This design was run with a modified .lib file in place of the original IHP SG13G2 PDK's. Gate delays, capacitances and power were changed (see the excerpt below), so these are not the results of the original IHP SG13G2. The PDK's .lef, .gds and wire RC files are unchanged.

<file path="src/rtl/permutation_host_if.sv">
// Core-side link between permutation_host and the Permutation core.
//   start     host -> core  1-cycle start pulse
//   in        host -> core  slice currently offered to the core
//   putInput  core -> host  core consumes `in` this cycle
//   ready     core -> host  `out` holds a valid result slice this cycle
//   out       core -> host  result slice
// Modports: master = host side, slave = core side.
interface permutation_host_if #(
  parameter int W = 25
);
  logic         start;
  logic [W-1:0] in;
  logic         putInput;
  logic         ready;
  logic [W-1:0] out;

  modport master (output start, in, input putInput, ready, out);
  modport slave  (input start, in, output putInput, ready, out);
endinterface

</file>
<file path="src/rtl/permutation_host.sv">
// Host-side driver for the Permutation core. Owns the Count x (N*N)-bit state
// buffer, launches the core, streams slices out while the core pulls them,
// captures result slices while the core presents them and writes them back in
// place.
// Ports:
//   clk, rst        clock, asynchronous active-low reset
//   wrEn/wrAddr/wrData  external slice write (honoured only while idle)
//   rdAddr/rdData   combinational read of the buffer
//   go              request one permutation (pulse)
//   busy            operation in progress
//   done            1-cycle pulse when the operation ends
//   err             sticky timeout / protocol error, cleared by the next go
//   core            core link (master side)
module permutation_host #(
  parameter  int N       = 5,
  parameter  int Count   = 64,
  parameter  int TIMEOUT = 1024,
  localparam int W       = N * N,
  localparam int AW      = $clog2(Count)
) (
  input  logic          clk,
  input  logic          rst,
  input  logic          wrEn,
  input  logic [AW-1:0] wrAddr,
  input  logic [W-1:0]  wrData,
  input  logic [AW-1:0] rdAddr,
  output logic [W-1:0]  rdData,
  input  logic          go,
  output logic          busy,
  output logic          done,
  output logic          err,
  permutation_host_if.master core
);

  localparam int            WDW      = $clog2(TIMEOUT + 1);
  localparam logic [AW-1:0] LAST     = AW'(Count - 1);
  localparam logic [WDW-1:0] WD_LAST = WDW'(TIMEOUT - 1);

  typedef enum logic [2:0] {IDLE, START, FEED, COLLECT, FIN} state_t;

  state_t          state, state_d;
  logic [AW-1:0]   feed_idx, feed_idx_d;
  logic [AW-1:0]   col_idx, col_idx_d;
  logic [WDW-1:0]  wdog, wdog_d;
  logic            err_d;
  logic            wb_en;
  logic [W-1:0]    mem [Count];

  // Outputs are plain decodes of the registered state.
  assign busy       = (state != IDLE);
  assign done       = (state == FIN);
  assign core.start = (state == START);
  assign core.in    = mem[feed_idx];
  assign rdData     = mem[rdAddr];

  // NOTE: every signal assigned here gets a default first, so no path can
  // leave one unassigned and infer a latch.
  always_comb begin
    state_d    = state;
    feed_idx_d = feed_idx;
    col_idx_d  = col_idx;
    wdog_d     = wdog;
    err_d      = err;
    wb_en      = 1'b0;
    unique case (state)
      IDLE: begin
        if (go) begin
          state_d    = START;
          err_d      = 1'b0;
          feed_idx_d = '0;
          col_idx_d  = '0;
          wdog_d     = '0;
        end
      end
      START: state_d = FEED;
      FEED: begin
        if (core.ready) begin
          // A result before the feed is complete means the core is out of step.
          err_d   = 1'b1;
          state_d = FIN;
        end else if (core.putInput) begin
          wdog_d = '0;
          // Indices saturate at the last slice; only a new go rewinds them.
          if (feed_idx == LAST) state_d = COLLECT;
          else                  feed_idx_d = feed_idx + 1'b1;
        end else if (wdog == WD_LAST) begin
          err_d   = 1'b1;
          state_d = FIN;
        end else begin
          wdog_d = wdog + 1'b1;
        end
      end
      COLLECT: begin
        if (core.ready) begin
          wb_en  = 1'b1;
          wdog_d = '0;
          if (col_idx == LAST) state_d = FIN;
          else                 col_idx_d = col_idx + 1'b1;
        end else if (wdog == WD_LAST) begin
          err_d   = 1'b1;
          state_d = FIN;
        end else begin
          wdog_d = wdog + 1'b1;
        end
      end
      FIN: begin
        state_d = IDLE;
        wdog_d  = '0;
      end
      default: state_d = IDLE;
    endcase
  end

  // NOTE: sequential state uses non-blocking assignments so every register
  // samples its next value from the same pre-edge snapshot.
  always_ff @(posedge clk or negedge rst) begin
    if (!rst) begin
      state    <= IDLE;
      feed_idx <= '0;
      col_idx  <= '0;
      wdog     <= '0;
      err      <= 1'b0;
    end else begin
      state    <= state_d;
      feed_idx <= feed_idx_d;
      col_idx  <= col_idx_d;
      wdog     <= wdog_d;
      err      <= err_d;
    end
  end

  // NOTE: the buffer has no reset; its contents survive rst and a reset here
  // would turn the array into flops instead of a RAM.
  // External writes land only while idle, so a write in the same cycle as go
  // is in place before the first slice is fed.
  always_ff @(posedge clk) begin
    if (state == IDLE && wrEn) mem[wrAddr]  <= wrData;
    else if (wb_en)            mem[col_idx] <= core.out;
  end

endmodule

</file>
<file path="src/flat_wrapper.sv">
// flat-port wrapper written by rule: the top's interface ports become plain ports
module permutation_host_flat 
#(
  parameter  int N       = 5,
  parameter  int Count   = 64,
  parameter  int TIMEOUT = 1024,
  localparam int W       = N * N,
  localparam int AW      = $clog2(Count)
)
  (clk, rst, wrEn, wrAddr, wrData, rdAddr, rdData, go, busy, done, err, core_start, core_in, core_putInput, core_ready, core_out);
  permutation_host_if #(.W((N * N))) core_i ();
  input  logic clk;
  input  logic rst;
  input  logic wrEn;
  input  logic [AW-1:0] wrAddr;
  input  logic [W-1:0] wrData;
  input  logic [AW-1:0] rdAddr;
  output logic [W-1:0] rdData;
  input  logic go;
  output logic busy;
  output logic done;
  output logic err;
  output wire logic [$bits(core_i.start)-1:0] core_start;
  output wire logic [$bits(core_i.in)-1:0] core_in;
  input wire logic [$bits(core_i.putInput)-1:0] core_putInput;
  input wire logic [$bits(core_i.ready)-1:0] core_ready;
  input wire logic [$bits(core_i.out)-1:0] core_out;
  assign core_start = core_i.start;
  assign core_in = core_i.in;
  assign core_i.putInput = core_putInput;
  assign core_i.ready = core_ready;
  assign core_i.out = core_out;
  permutation_host #(.N(N), .Count(Count), .TIMEOUT(TIMEOUT)) u_core (.clk(clk), .rst(rst), .wrEn(wrEn), .wrAddr(wrAddr), .wrData(wrData), .rdAddr(rdAddr), .rdData(rdData), .go(go), .busy(busy), .done(done), .err(err), .core(core_i));
endmodule
</file>
<file path="config.mk">
export PLATFORM = ihp-sg13g2
export DESIGN_NAME = permutation_host_flat
export DESIGN_NICKNAME = d
export VERILOG_FILES = /design/src/rtl/permutation_host_if.sv /design/src/rtl/permutation_host.sv /design/src/flat_wrapper.sv
export SDC_FILE = /design/constraint.sdc
export NUM_CORES = 2
export LEC_CHECK = 0
export BUFFER_PORTS_ARGS = -buffer_cell sg13g2_buf_4
export CAP_MARGIN = 20
export CORE_ASPECT_RATIO = 1.4
export CORE_MARGIN = 20
export CORE_UTILIZATION = 55
export DETAILED_ROUTE_END_ITERATION = 8
export LIB_FILES = /design/modified/sg13g2_stdcell_typ_1p20V_25C.lib
export PLACE_DENSITY = 0.73
export SLEW_MARGIN = 20
export SYNTH_ARGS = -nofsm -noshare
export SYNTH_HDL_FRONTEND = slang
export SYNTH_SLANG_ARGS = --single-unit
</file>
<file path="constraint.sdc">
create_clock -name clk -period 1.3 [get_ports clk]
set_input_delay 0.065 -clock clk [delete_from_list [all_inputs] [get_ports clk]]
set_output_delay 0.065 -clock clk [all_outputs]
set_load 0.02 [all_outputs]
</file>
<file path="ihp-sg13g2_excerpts/config.mk">
# Excerpt of ihp-sg13g2/config.mk
# The design's config.mk overrides what is set with ?=.
export DONT_USE_CELLS += \
sg13g2_lgcp_1 \
sg13g2_sighold \
sg13g2_slgcp_1 \
sg13g2_dfrbp_2
export IO_PLACER_V ?= Metal2
export IO_PLACER_H ?= Metal3
export CORE_MARGIN ?= 17.5
export PLACE_DENSITY ?= 0.65
export MIN_ROUTING_LAYER    ?= Metal2
export MAX_ROUTING_LAYER    ?= Metal5
</file>
<file path="ihp-sg13g2_excerpts/tech.lef">
# Excerpt of ihp-sg13g2/lef/sg13g2_tech.lef
LAYER Metal2
  TYPE ROUTING ;
  DIRECTION VERTICAL ;
  PITCH 0.48 ;
  WIDTH 0.20 ;
END Metal2
LAYER Metal3
  TYPE ROUTING ;
  DIRECTION HORIZONTAL ;
  PITCH 0.42 ;
  WIDTH 0.20 ;
END Metal3
LAYER Metal4
  TYPE ROUTING ;
  DIRECTION VERTICAL ;
  PITCH 0.48 ;
  WIDTH 0.20 ;
END Metal4
LAYER Metal5
  TYPE ROUTING ;
  DIRECTION HORIZONTAL ;
  PITCH 0.42 ;
  WIDTH 0.20 ;
END Metal5
# Excerpt of ihp-sg13g2/lef/sg13g2_stdcell.lef
SITE CoreSite
  CLASS CORE ;
  SIZE 0.48 BY 3.78 ;
END CoreSite
</file>
<file path="ihp-sg13g2_excerpts/setRC.tcl">
# Excerpt of ihp-sg13g2/setRC.tcl
# Resistance in kohm and capacitance in pF, per um of wire. Final timing uses extracted values instead.
set_layer_rc -layer Metal2 -resistance 2.53519E-03 -capacitance 1.69121E-04
set_layer_rc -layer Metal3 -resistance 1.54329E-03 -capacitance 1.82832E-04
set_layer_rc -layer Metal4 -resistance 6.31424E-04 -capacitance 1.66454E-04
set_layer_rc -layer Metal5 -resistance 6.84051E-04 -capacitance 8.57431E-05
set_wire_rc -signal -resistance 2.07259E-03 -capacitance 1.73072E-04
set_wire_rc -clock -resistance 2.48603E-03 -capacitance 1.44812E-04
</file>
<file path="ihp-sg13g2_excerpts/modified/cells.lib">
/* modified .lib: these are not the original PDK's values */
/* An excerpt, not the whole library; the values are the modified ones that the flow read. It holds,
   for a selection of cell families, the type with the most total area after synthesis. Some cells
   of the worst setup path after layout are included. Some of that path's arcs have their delay
   table, with only the index points near the path's slews and loads. Where several tables fit an
   arc's edges, the slowest sets its delay; tables that set no delay on this path are left out.
   Further tables are examples, with their first few index points only. Other cells, attributes and
   tables are omitted. */
/* /design/modified/sg13g2_stdcell_typ_1p20V_25C.lib (modified) */
library (sg13g2_stdcell_typ_1p20V_25C) {
  delay_model : table_lookup;
  capacitive_load_unit (1,pf);
  leakage_power_unit : "1pW";
  time_unit : "1ns";
  voltage_unit : "1V";
  input_threshold_pct_fall : 50;
  input_threshold_pct_rise : 50;
  nom_voltage : 1.2;
  output_threshold_pct_fall : 50;
  output_threshold_pct_rise : 50;
  slew_lower_threshold_pct_fall : 20;
  slew_lower_threshold_pct_rise : 20;
  slew_upper_threshold_pct_fall : 80;
  slew_upper_threshold_pct_rise : 80;
  power_lut_template (POWER_7x7ds1) {
    variable_1 : input_transition_time;
    variable_2 : total_output_net_capacitance;
  }
  lu_table_template (TIMING_DELAY_7x7ds1) {
    variable_1 : input_net_transition;
    variable_2 : total_output_net_capacitance;
  }
  power_lut_template (passive_POWER_7x1ds1) {
    variable_1 : input_transition_time;
  }
  cell (sg13g2_a21oi_2) {
    area : 14.5152;
    pin (Y) {
      direction : "output";
      function : "!((A1*A2)+B1)";
      max_capacitance : 0.6;
      timing () {
        related_pin : "A2";
        timing_sense : negative_unate;
        timing_type : combinational;
        cell_fall (TIMING_DELAY_7x7ds1) {
          index_1 ("0.0186, 0.0966");
          index_2 ("0.001, 0.0468");
          values ( \
            "0.0464266, 0.157234", \
            "0.0783186, 0.199856" \
          );
        }
      }
    }
    pin (A1) {
      direction : "input";
      capacitance : 0.00430165;
    }
    pin (A2) {
      direction : "input";
      capacitance : 0.00449941;
    }
    pin (B1) {
      direction : "input";
      capacitance : 0.00417368;
    }
  }
  cell (sg13g2_a22oi_1) {
    area : 10.8486;
    cell_leakage_power : 120.813;
    pin (Y) {
      direction : "output";
      function : "!((A1*A2)+(B1*B2))";
      max_capacitance : 0.3;
    }
    pin (A1) {
      direction : "input";
      capacitance : 0.00229667;
    }
    pin (A2) {
      direction : "input";
      capacitance : 0.00229081;
    }
    pin (B1) {
      direction : "input";
      capacitance : 0.00224802;
    }
    pin (B2) {
      direction : "input";
      capacitance : 0.00223139;
    }
  }
  cell (sg13g2_and2_1) {
    area : 9.072;
    cell_leakage_power : 64.6767;
    pin (X) {
      direction : "output";
      function : "(A*B)";
      max_capacitance : 0.3;
      timing () {
        related_pin : "A";
        timing_sense : positive_unate;
        timing_type : combinational;
        cell_rise (TIMING_DELAY_7x7ds1) {
          index_1 ("0.0186, 0.0966");
          index_2 ("0.001, 0.0234");
          values ( \
            "0.0742532, 0.151292", \
            "0.110306, 0.188434" \
          );
        }
      }
    }
    pin (A) {
      direction : "input";
      capacitance : 0.00213575;
    }
    pin (B) {
      direction : "input";
      capacitance : 0.00213034;
    }
  }
  cell (sg13g2_buf_16) {
    area : 45.36;
    cell_leakage_power : 720.403;
    pin (X) {
      direction : "output";
      function : "A";
      max_capacitance : 4.8;
    }
    pin (A) {
      direction : "input";
      capacitance : 0.0146629;
    }
  }
  cell (sg13g2_buf_2) {
    area : 9.072;
    pin (X) {
      direction : "output";
      function : "A";
      max_capacitance : 0.6;
      timing () {
        related_pin : "A";
        timing_sense : positive_unate;
        timing_type : combinational;
        cell_rise (TIMING_DELAY_7x7ds1) {
          index_1 ("0.0186, 0.0966, 0.174, 0.3294, 0.6408, 1.263");
          index_2 ("0.001, 0.0468, 0.078");
          values ( \
            "0.0414905, 0.0933895, 0.125776", \
            "0.0691962, 0.121895, 0.154246", \
            "0.0871224, 0.140917, 0.173318", \
            "0.113066, 0.169991, 0.201863", \
            "0.148693, 0.212934, 0.244472", \
            "0.196907, 0.272662, 0.304816" \
          );
        }
      }
    }
    pin (A) {
      direction : "input";
      capacitance : 0.00225256;
    }
  }
  cell (sg13g2_dfrbpq_1) {
    area : 48.9888;
    cell_leakage_power : 439.044;
    pin (Q) {
      direction : "output";
      function : "IQ";
      max_capacitance : 0.3;
    }
    pin (CLK) {
      direction : "input";
      capacitance : 0.00213265;
      internal_power () {
        rise_power (passive_POWER_7x1ds1) {
          index_1 ("0.0186, 0.0966");
          values ( \
            "0.00839557, 0.00810198" \
          );
        }
      }
    }
    pin (D) {
      direction : "input";
      capacitance : 0.00109311;
    }
    pin (RESET_B) {
      direction : "input";
      capacitance : 0.00391673;
    }
    ff (IQ,IQN) {
      clear : "RESET_B'";
      clocked_on : "CLK";
      next_state : "D";
    }
  }
  cell (sg13g2_dfrbpq_2) {
    area : 50.8032;
    pin (Q) {
      direction : "output";
      function : "IQ";
      max_capacitance : 0.6;
      timing () {
        related_pin : "CLK";
        timing_sense : non_unate;
        timing_type : rising_edge;
        cell_rise (TIMING_DELAY_7x7ds1) {
          index_1 ("0.0186, 0.0966, 0.174");
          index_2 ("0.001, 0.0468");
          values ( \
            "0.142357, 0.203358", \
            "0.174274, 0.235267", \
            "0.196108, 0.257088" \
          );
        }
      }
    }
    pin (CLK) {
      direction : "input";
      capacitance : 0.00213988;
    }
    pin (D) {
      direction : "input";
      capacitance : 0.00109593;
    }
    pin (RESET_B) {
      direction : "input";
      capacitance : 0.00395065;
    }
    ff (IQ,IQN) {
      clear : "RESET_B'";
      clocked_on : "CLK";
      next_state : "D";
    }
  }
  cell (sg13g2_inv_1) {
    area : 5.4432;
    cell_leakage_power : 29.6115;
    pin (Y) {
      direction : "output";
      function : "!(A)";
      max_capacitance : 0.3;
      timing () {
        related_pin : "A";
        timing_sense : negative_unate;
        timing_type : combinational;
        cell_rise (TIMING_DELAY_7x7ds1) {
          index_1 ("0.0186, 0.0966, 0.174");
          index_2 ("0.001, 0.0234");
          values ( \
            "0.0160405, 0.0662196", \
            "0.0310701, 0.0993556", \
            "0.0385783, 0.125603" \
          );
        }
      }
    }
    pin (A) {
      direction : "input";
      capacitance : 0.00212191;
    }
  }
  cell (sg13g2_mux4_1) {
    area : 38.1024;
    cell_leakage_power : 213.889;
    pin (X) {
      direction : "output";
      function : "(A0*(!S0*!S1))+(A1*(S0*!S1))+(A2*(!S0*S1))+(A3*(S0*S1))";
      max_capacitance : 0.3;
      timing () {
        related_pin : "S1";
        timing_sense : positive_unate;
        timing_type : combinational;
        when : "(!A1 * A3 * S0)";
        cell_rise (TIMING_DELAY_7x7ds1) {
          index_1 ("0.0966, 0.174");
          index_2 ("0.001, 0.0234");
          values ( \
            "0.0671131, 0.119142", \
            "0.0804173, 0.133198" \
          );
        }
      }
      internal_power () {
        related_pin : "S1";
        rise_power (POWER_7x7ds1) {
          index_1 ("0.0186, 0.0966");
          index_2 ("0.001, 0.0234");
          values ( \
            "0.00483371, 0.00502819", \
            "0.00502442, 0.00525998" \
          );
        }
      }
    }
    pin (A0) {
      direction : "input";
      capacitance : 0.00244851;
    }
    pin (A1) {
      direction : "input";
      capacitance : 0.00242857;
    }
    pin (A2) {
      direction : "input";
      capacitance : 0.00244732;
    }
    pin (A3) {
      direction : "input";
      capacitance : 0.00250167;
    }
    pin (S0) {
      direction : "input";
      capacitance : 0.00725893;
    }
    pin (S1) {
      direction : "input";
      capacitance : 0.00441588;
    }
  }
  cell (sg13g2_nand2_2) {
    area : 10.8864;
    cell_leakage_power : 147.747;
    pin (Y) {
      direction : "output";
      function : "!(A*B)";
      max_capacitance : 0.6;
      timing () {
        related_pin : "A";
        timing_sense : negative_unate;
        timing_type : combinational;
        cell_rise (TIMING_DELAY_7x7ds1) {
          index_1 ("0.0186, 0.0966");
          index_2 ("0.001, 0.0468, 0.078");
          values ( \
            "0.0186048, 0.0788907, 0.11836", \
            "0.0354644, 0.11771, 0.158549" \
          );
        }
      }
    }
    pin (A) {
      direction : "input";
      capacitance : 0.00391413;
    }
    pin (B) {
      direction : "input";
      capacitance : 0.00399919;
    }
  }
  cell (sg13g2_nor2b_1) {
    area : 9.072;
    cell_leakage_power : 56.0109;
    pin (Y) {
      direction : "output";
      function : "!(A+!B_N)";
      max_capacitance : 0.3;
      timing () {
        related_pin : "A";
        timing_sense : negative_unate;
        timing_type : combinational;
        cell_rise (TIMING_DELAY_7x7ds1) {
          index_1 ("0.0186, 0.0966, 0.174");
          index_2 ("0.001, 0.0234, 0.039");
          values ( \
            "0.0282576, 0.13447, 0.206605", \
            "0.0466033, 0.162688, 0.234914", \
            "0.056493, 0.189442, 0.262807" \
          );
        }
      }
    }
    pin (A) {
      direction : "input";
      capacitance : 0.00283578;
    }
    pin (B_N) {
      direction : "input";
      capacitance : 0.00219795;
    }
  }
  cell (sg13g2_o21ai_1) {
    area : 9.072;
    cell_leakage_power : 75.984;
    pin (Y) {
      direction : "output";
      function : "!((A1+A2)*B1)";
      max_capacitance : 0.3;
      timing () {
        related_pin : "A1";
        timing_sense : negative_unate;
        timing_type : combinational;
        cell_rise (TIMING_DELAY_7x7ds1) {
          index_1 ("0.0186, 0.0966");
          index_2 ("0.001, 0.0234, 0.039");
          values ( \
            "0.0454522, 0.152066, 0.225069", \
            "0.0648368, 0.174102, 0.247297" \
          );
        }
      }
      internal_power () {
        related_pin : "B1";
        rise_power (POWER_7x7ds1) {
          index_1 ("0.0186, 0.0966");
          index_2 ("0.001, 0.0234");
          values ( \
            "0.00112199, 0.00146223", \
            "0.00102038, 0.00130586" \
          );
        }
      }
    }
    pin (A1) {
      direction : "input";
      capacitance : 0.00330412;
    }
    pin (A2) {
      direction : "input";
      capacitance : 0.00327379;
    }
    pin (B1) {
      direction : "input";
      capacitance : 0.00314544;
    }
  }
  cell (sg13g2_or2_1) {
    area : 9.072;
    cell_leakage_power : 75.8307;
    pin (X) {
      direction : "output";
      function : "(A+B)";
      max_capacitance : 0.3;
      timing () {
        related_pin : "A";
        timing_sense : positive_unate;
        timing_type : combinational;
        cell_rise (TIMING_DELAY_7x7ds1) {
          index_1 ("0.0186, 0.0966, 0.174");
          index_2 ("0.001, 0.0234");
          values ( \
            "0.069331, 0.150479", \
            "0.115042, 0.196834", \
            "0.144521, 0.227383" \
          );
        }
      }
    }
    pin (A) {
      direction : "input";
      capacitance : 0.00167875;
    }
    pin (B) {
      direction : "input";
      capacitance : 0.00156204;
    }
  }
  cell (sg13g2_tiehi) {
    area : 7.2576;
    cell_leakage_power : 34.259;
    pin (L_HI) {
      direction : "output";
      function : "1";
    }
  }
}
</file>
Results with the modified .lib:
=== Use of the excerpt's cells after synthesis ===
{| class="wikitable"
|+ Cells by type
! library cell !! number !! area (um^2)
|-
| dfrbpq_1 || 1627 || 79704.8
|-
| mux4_1 || 817 || 31129.7
|-
| o21ai_1 || 1736 || 15749.0
|-
| nand2_2 || 801 || 8720.0
|-
| buf_16 || 163 || 7393.7
|-
| a22oi_1 || 187 || 2028.7
|-
| buf_2 || 198 || 1796.3
|-
| nor2b_1 || 65 || 589.7
|-
| and2_1 || 58 || 526.2
|-
| inv_1 || 30 || 163.3
|-
| or2_1 || 8 || 72.6
|-
| a21oi_2 || 1 || 14.5
|-
| tiehi || 1 || 7.3
|-
| types not in the excerpt (22) || 2219 || 22340.7
|-
| total || 7911 || 170236.3
|}

=== Slew, load and delay along the final worst setup path ===
Extracted parasitics: loads include the wires, and delays are computed at the effective capacitance, not at the whole load.

* Kind: register -> output
* Clock arrival at the launching flip-flop: 0.3242 ns

{| class="wikitable"
|+ Arc by arc
! library cell !! pins !! transitions !! input wire delay (ns) !! slew at the input (ns) !! load (pF) !! cell delay (ns)
|-
| dfrbpq_2 || CLK->Q || rise->rise || 0.0000 || 0.0203 || 0.0347 || 0.1872
|-
| buf_1 || A->X || rise->rise || 0.0008 || 0.0690 || 0.0107 || 0.0738
|-
| buf_4 || A->X || rise->rise || 0.0002 || 0.0392 || 0.0833 || 0.1075
|-
| buf_2 || A->X || rise->rise || 0.0057 || 0.0738 || 0.0627 || 0.1290
|-
| mux4_1 || S1->X || rise->rise || 0.0019 || 0.0990 || 0.0061 || 0.0793
|-
| mux2_1 || A1->X || rise->rise || 0.0001 || 0.0297 || 0.0157 || 0.0823
|-
| a21oi_2 || A2->Y || rise->fall || 0.0004 || 0.0505 || 0.0133 || 0.0904
|-
| a221oi_1 || B1->Y || fall->rise || 0.0003 || 0.0842 || 0.0661 || 0.7934
|-
| buf_2 || A->X || rise->rise || 0.0061 || 0.9843 || 0.0085 || 0.1869
|-
| buf_8 || A->X || rise->rise || 0.0001 || 0.0461 || 0.0376 || 0.0613
|}

* Arrival: 2.1326 ns
* Data required time: 1.2350 ns
* Slack: -0.8976 ns

Results with the modified .lib:
==> flow_metrics.tcl <==
set metrics [dict create \
    status "complete, but fails checks" \
    violations "max-fanout violations, negative setup slack" \
    htree_num_levels 5 \
    track_usage_pct 16.8 \
    tap_cells 0 \
    root_buffer "buf_16" \
    final_cell_mix "o21ai_1 (1736), dfrbpq_1 (1609), tiehi (1600), buf_1 (1051), nand2_2 (917)" \
    crit_path_frequent_cell "buf_2" \
    final_util_pct 69.6 \
    crit_path_start_kind "flip-flop" \
    cap_violations 0 \
    numClockSinks 1627 \
    use_metal2_pct 41.5 \
    rsz0062_at_grt "true" \
    critPathMaxFanout 8 \
    dieArea_mm2 0.356 \
    max_stage_delay_ns 0.79 \
    port_buffers 121 \
    fin_area_mm2 0.214 \
    finalHoldViolations 0 \
    r2r_setup_slack_ns -0.37 \
    netlist_area_mm2 0.170 \
    path_class "flip-flop to output port" \
    dieHeight_um 698 \
    drc_errors 0 \
    cp.arrival_ns 2.13 \
    finalNetCount 11500 \
    p_leak_nw 4790 \
    drv_fanout 1 \
    synth_ff_type "dfrbpq_1" \
    switching_share_pct 27.0 \
    internal_power_w 0.109 \
    wl_per_cell_um 45.7 \
    pin_count 122 \
    cts_tree "done" \
    synth_top_area_share_pct 46.8 \
    fillers 12200 \
    core_area_mm2 0.307 \
    grt_pass1_wl_um 664000 \
    final.setup.worst_slack_ns -0.898 \
    hold_path_class "input pin to flip-flop" \
    required_ns 1.24 \
    yosysUniqueCellTypes 35 \
    row_count 173 \
    overflow 0 \
    dr.pass1.iters 5 \
    clkPwrFrac_pct 28.3 \
    vias 84900 \
    seq_power_share_pct 49.5 \
    fin_cells 11500 \
    skew_ns 0.0184 \
    total_power_w 0.149 \
    synthTopCellsByArea "dfrbpq_1 (47%), mux4_1 (18%), o21ai_1 (9.3%)" \
    final_common_cell "o21ai_1" \
    place.gp.congestion 0.556 \
    fin_crit_sh_pct 169 \
    syn_to_final_growth_pct 25.7 \
    comb_power_share_pct 22.2 \
    drive_above_1_share_pct 25.4 \
    ys_warn_count 1 \
    ant_nets 0 \
    first_iter_violations 9907 \
    grt_busiest_layer "Metal2" \
    via_per_inst 7.41 \
    numCtsBuffers 253 \
    die_w_um 510 \
    worstSetupEndpointType "output port" \
    worstSkewPairLatency_ns 0.32 \
    timing.hold.ws_ns 0.0741 \
    synth_seq_area_share_pct 46.8 \
    grt_start_max_net_pins 17 \
    cts_buffer_depth 4 \
    slowest_stage "a221oi_1" \
    hpwl_um 377000 \
    tightestPinTransition_ns 0.984 \
    routed_wl_um 524000 \
    initial_core_util_pct 55.4 \
    grt_pass1_vias 73700 \
    globalRoutemetal4Util_pct 3.97 \
    setup_violations 1650 \
    metal3_usage_pct 23.7 \
    syn_inst 7911 \
    min_period_ns 2.20 \
    powerDensity_mw_per_mm2 696 \
    p_switching_w 0.0402 \
    antenna_found_initial 7 \
    slew_violations 0 \
    avgSynthCellArea_um2 21.5 \
    clkSlewWorstSetupHoldPaths_ns 0.02 \
    dpl_cell_area_mm2 0.185 \
    antenna_cells 0 \
    yosys.area.top_type "dfrbpq_1" \
    place_inst 10900 \
    max_freq_mhz 455 \
    ir_worst_vdd_v 0.0347 \
    crit_chain "buf_1 > buf_4 > buf_2 > mux4_1 > mux2_1 > a21oi_2 > a221oi_1 > buf_2 > buf_8" \
    max_slew_margin_pct 60.7 \
    synth_seq_cells 1627 \
]
==> cell families after synthesis <==
| logic type | count (synthesis) | share of synthesized area [%] |
|---|---|---|
| other | 1 | 0.00426 |
| multiplexers | 936 | 19.6 |
| AND/OR/NAND/NOR | 2165 | 11.4 |
| flip-flops | 1627 | 46.8 |
| buffers and inverters | 1025 | 10.3 |
| AO/OA/AOI/OAI | 2157 | 11.9 |
==> layer usage <==
layer | part of all wire [%] | wire, um
Metal5 | 0.65 | 3380
Metal3 | 38 | 198000
Metal4 | 16 | 86400
Metal2 | 45 | 236000
==> metrics by stage <==
step | setup slack [ns] | TNS [ns]
2_1_floorplan | 0.141 | 0
3_3_place_gp | -0.960 | -227.78
3_5_place_dp | -0.966 | -303.71
4_1_cts | -1.02 | -228.75
5_1_grt | -1.12 | -491.40
6_report | -0.898 | -343.13
==> cell usage after synthesis (all sizes together) (2+ instances only) <==
cell type,n
a21o,23
a21oi,161
a221oi,50
a22oi,187
and2,59
and3,2
and4,7
buf,995
dfrbpq,1627
inv,30
mux2,119
mux4,817
nand2,1717
nand2b,65
nand3,113
nand3b,8
nand4,14
nor2,76
nor2b,66
nor3,20
nor4,4
o21ai,1736
or2,8
or3,5
==> final timing paths <==
path                                                      from                              to  cells after the start
worst max-delay path            u_core.feed_idx[1]$_DFFE_PN0P_                     core_in[11]                      9
worst min-delay path                                wrData[20]    u_core.mem[40][20]$_DFFE_PP_                      5
worst max register to register     u_core.state[0]$_DFFE_PN0P_     u_core.mem[5][17]$_DFFE_PP_                     15
worst min register to register    u_core.mem[12][12]$_DFFE_PP_    u_core.mem[12][12]$_DFFE_PP_                      2
max in group asynchronous                                  rst  u_core.feed_idx[4]$_DFFE_PN0P_                      3
min in group asynchronous                                  rst      u_core.wdog[9]$_DFFE_PN0P_                      2
==> power by group through the flow <==
stage                     Sequential [W]  Clock [W]  Combinational, W
final                             0.0738     0.0422            0.0330
after global routing              0.0745     0.0434            0.0350
after CTS                         0.0729     0.0414            0.0300
after detailed placement          0.0731          0            0.0281
after global placement            0.0725          0            0.0271
after floorplan                   0.0700          0            0.0183
==> sequential cells by signal (all words and copies together), names as in the netlist <==
register and cells:
u_core.col_idx 6, u_core.state 3, u_core.err 1, u_core.wdog 11, u_core.mem 1600, u_core.feed_idx 6
==> critical path, delay by kind of cell, from the launching register on <==
kind	cells	cell delay (ns)
flops	1	0.19
mux	2	0.16
compound gates	2	0.88
buf+inv	5	0.56
==> layout make-up <==
class	count	area, um^2	share of cell area [%]
Sequential cell	1627	79700	37.3
Multi-Input combinational cell	5258	73800	34.5
Timing Repair Buffer	2679	36700	17.1
Clock buffer	265	12000	5.62
Tie cell	1600	11600	5.43
Inverter	30	176	0.0822
Clock inverter	1	10.9	0.00509
==> timing repair <==
| item | in CTS | in global routing |
|---|---|---|
| endpoints found under the hold margin | 39 | 0 |
| gates resized for setup | 715 | 1097 |
| pin swaps | 112 | 163 |
| endpoints found under the setup margin | 1658 | 1656 |
| hold buffers | 10 | 0 |
| setup buffers | 88 | 238 |
Note: power is estimated with default switching activity, not from simulation.
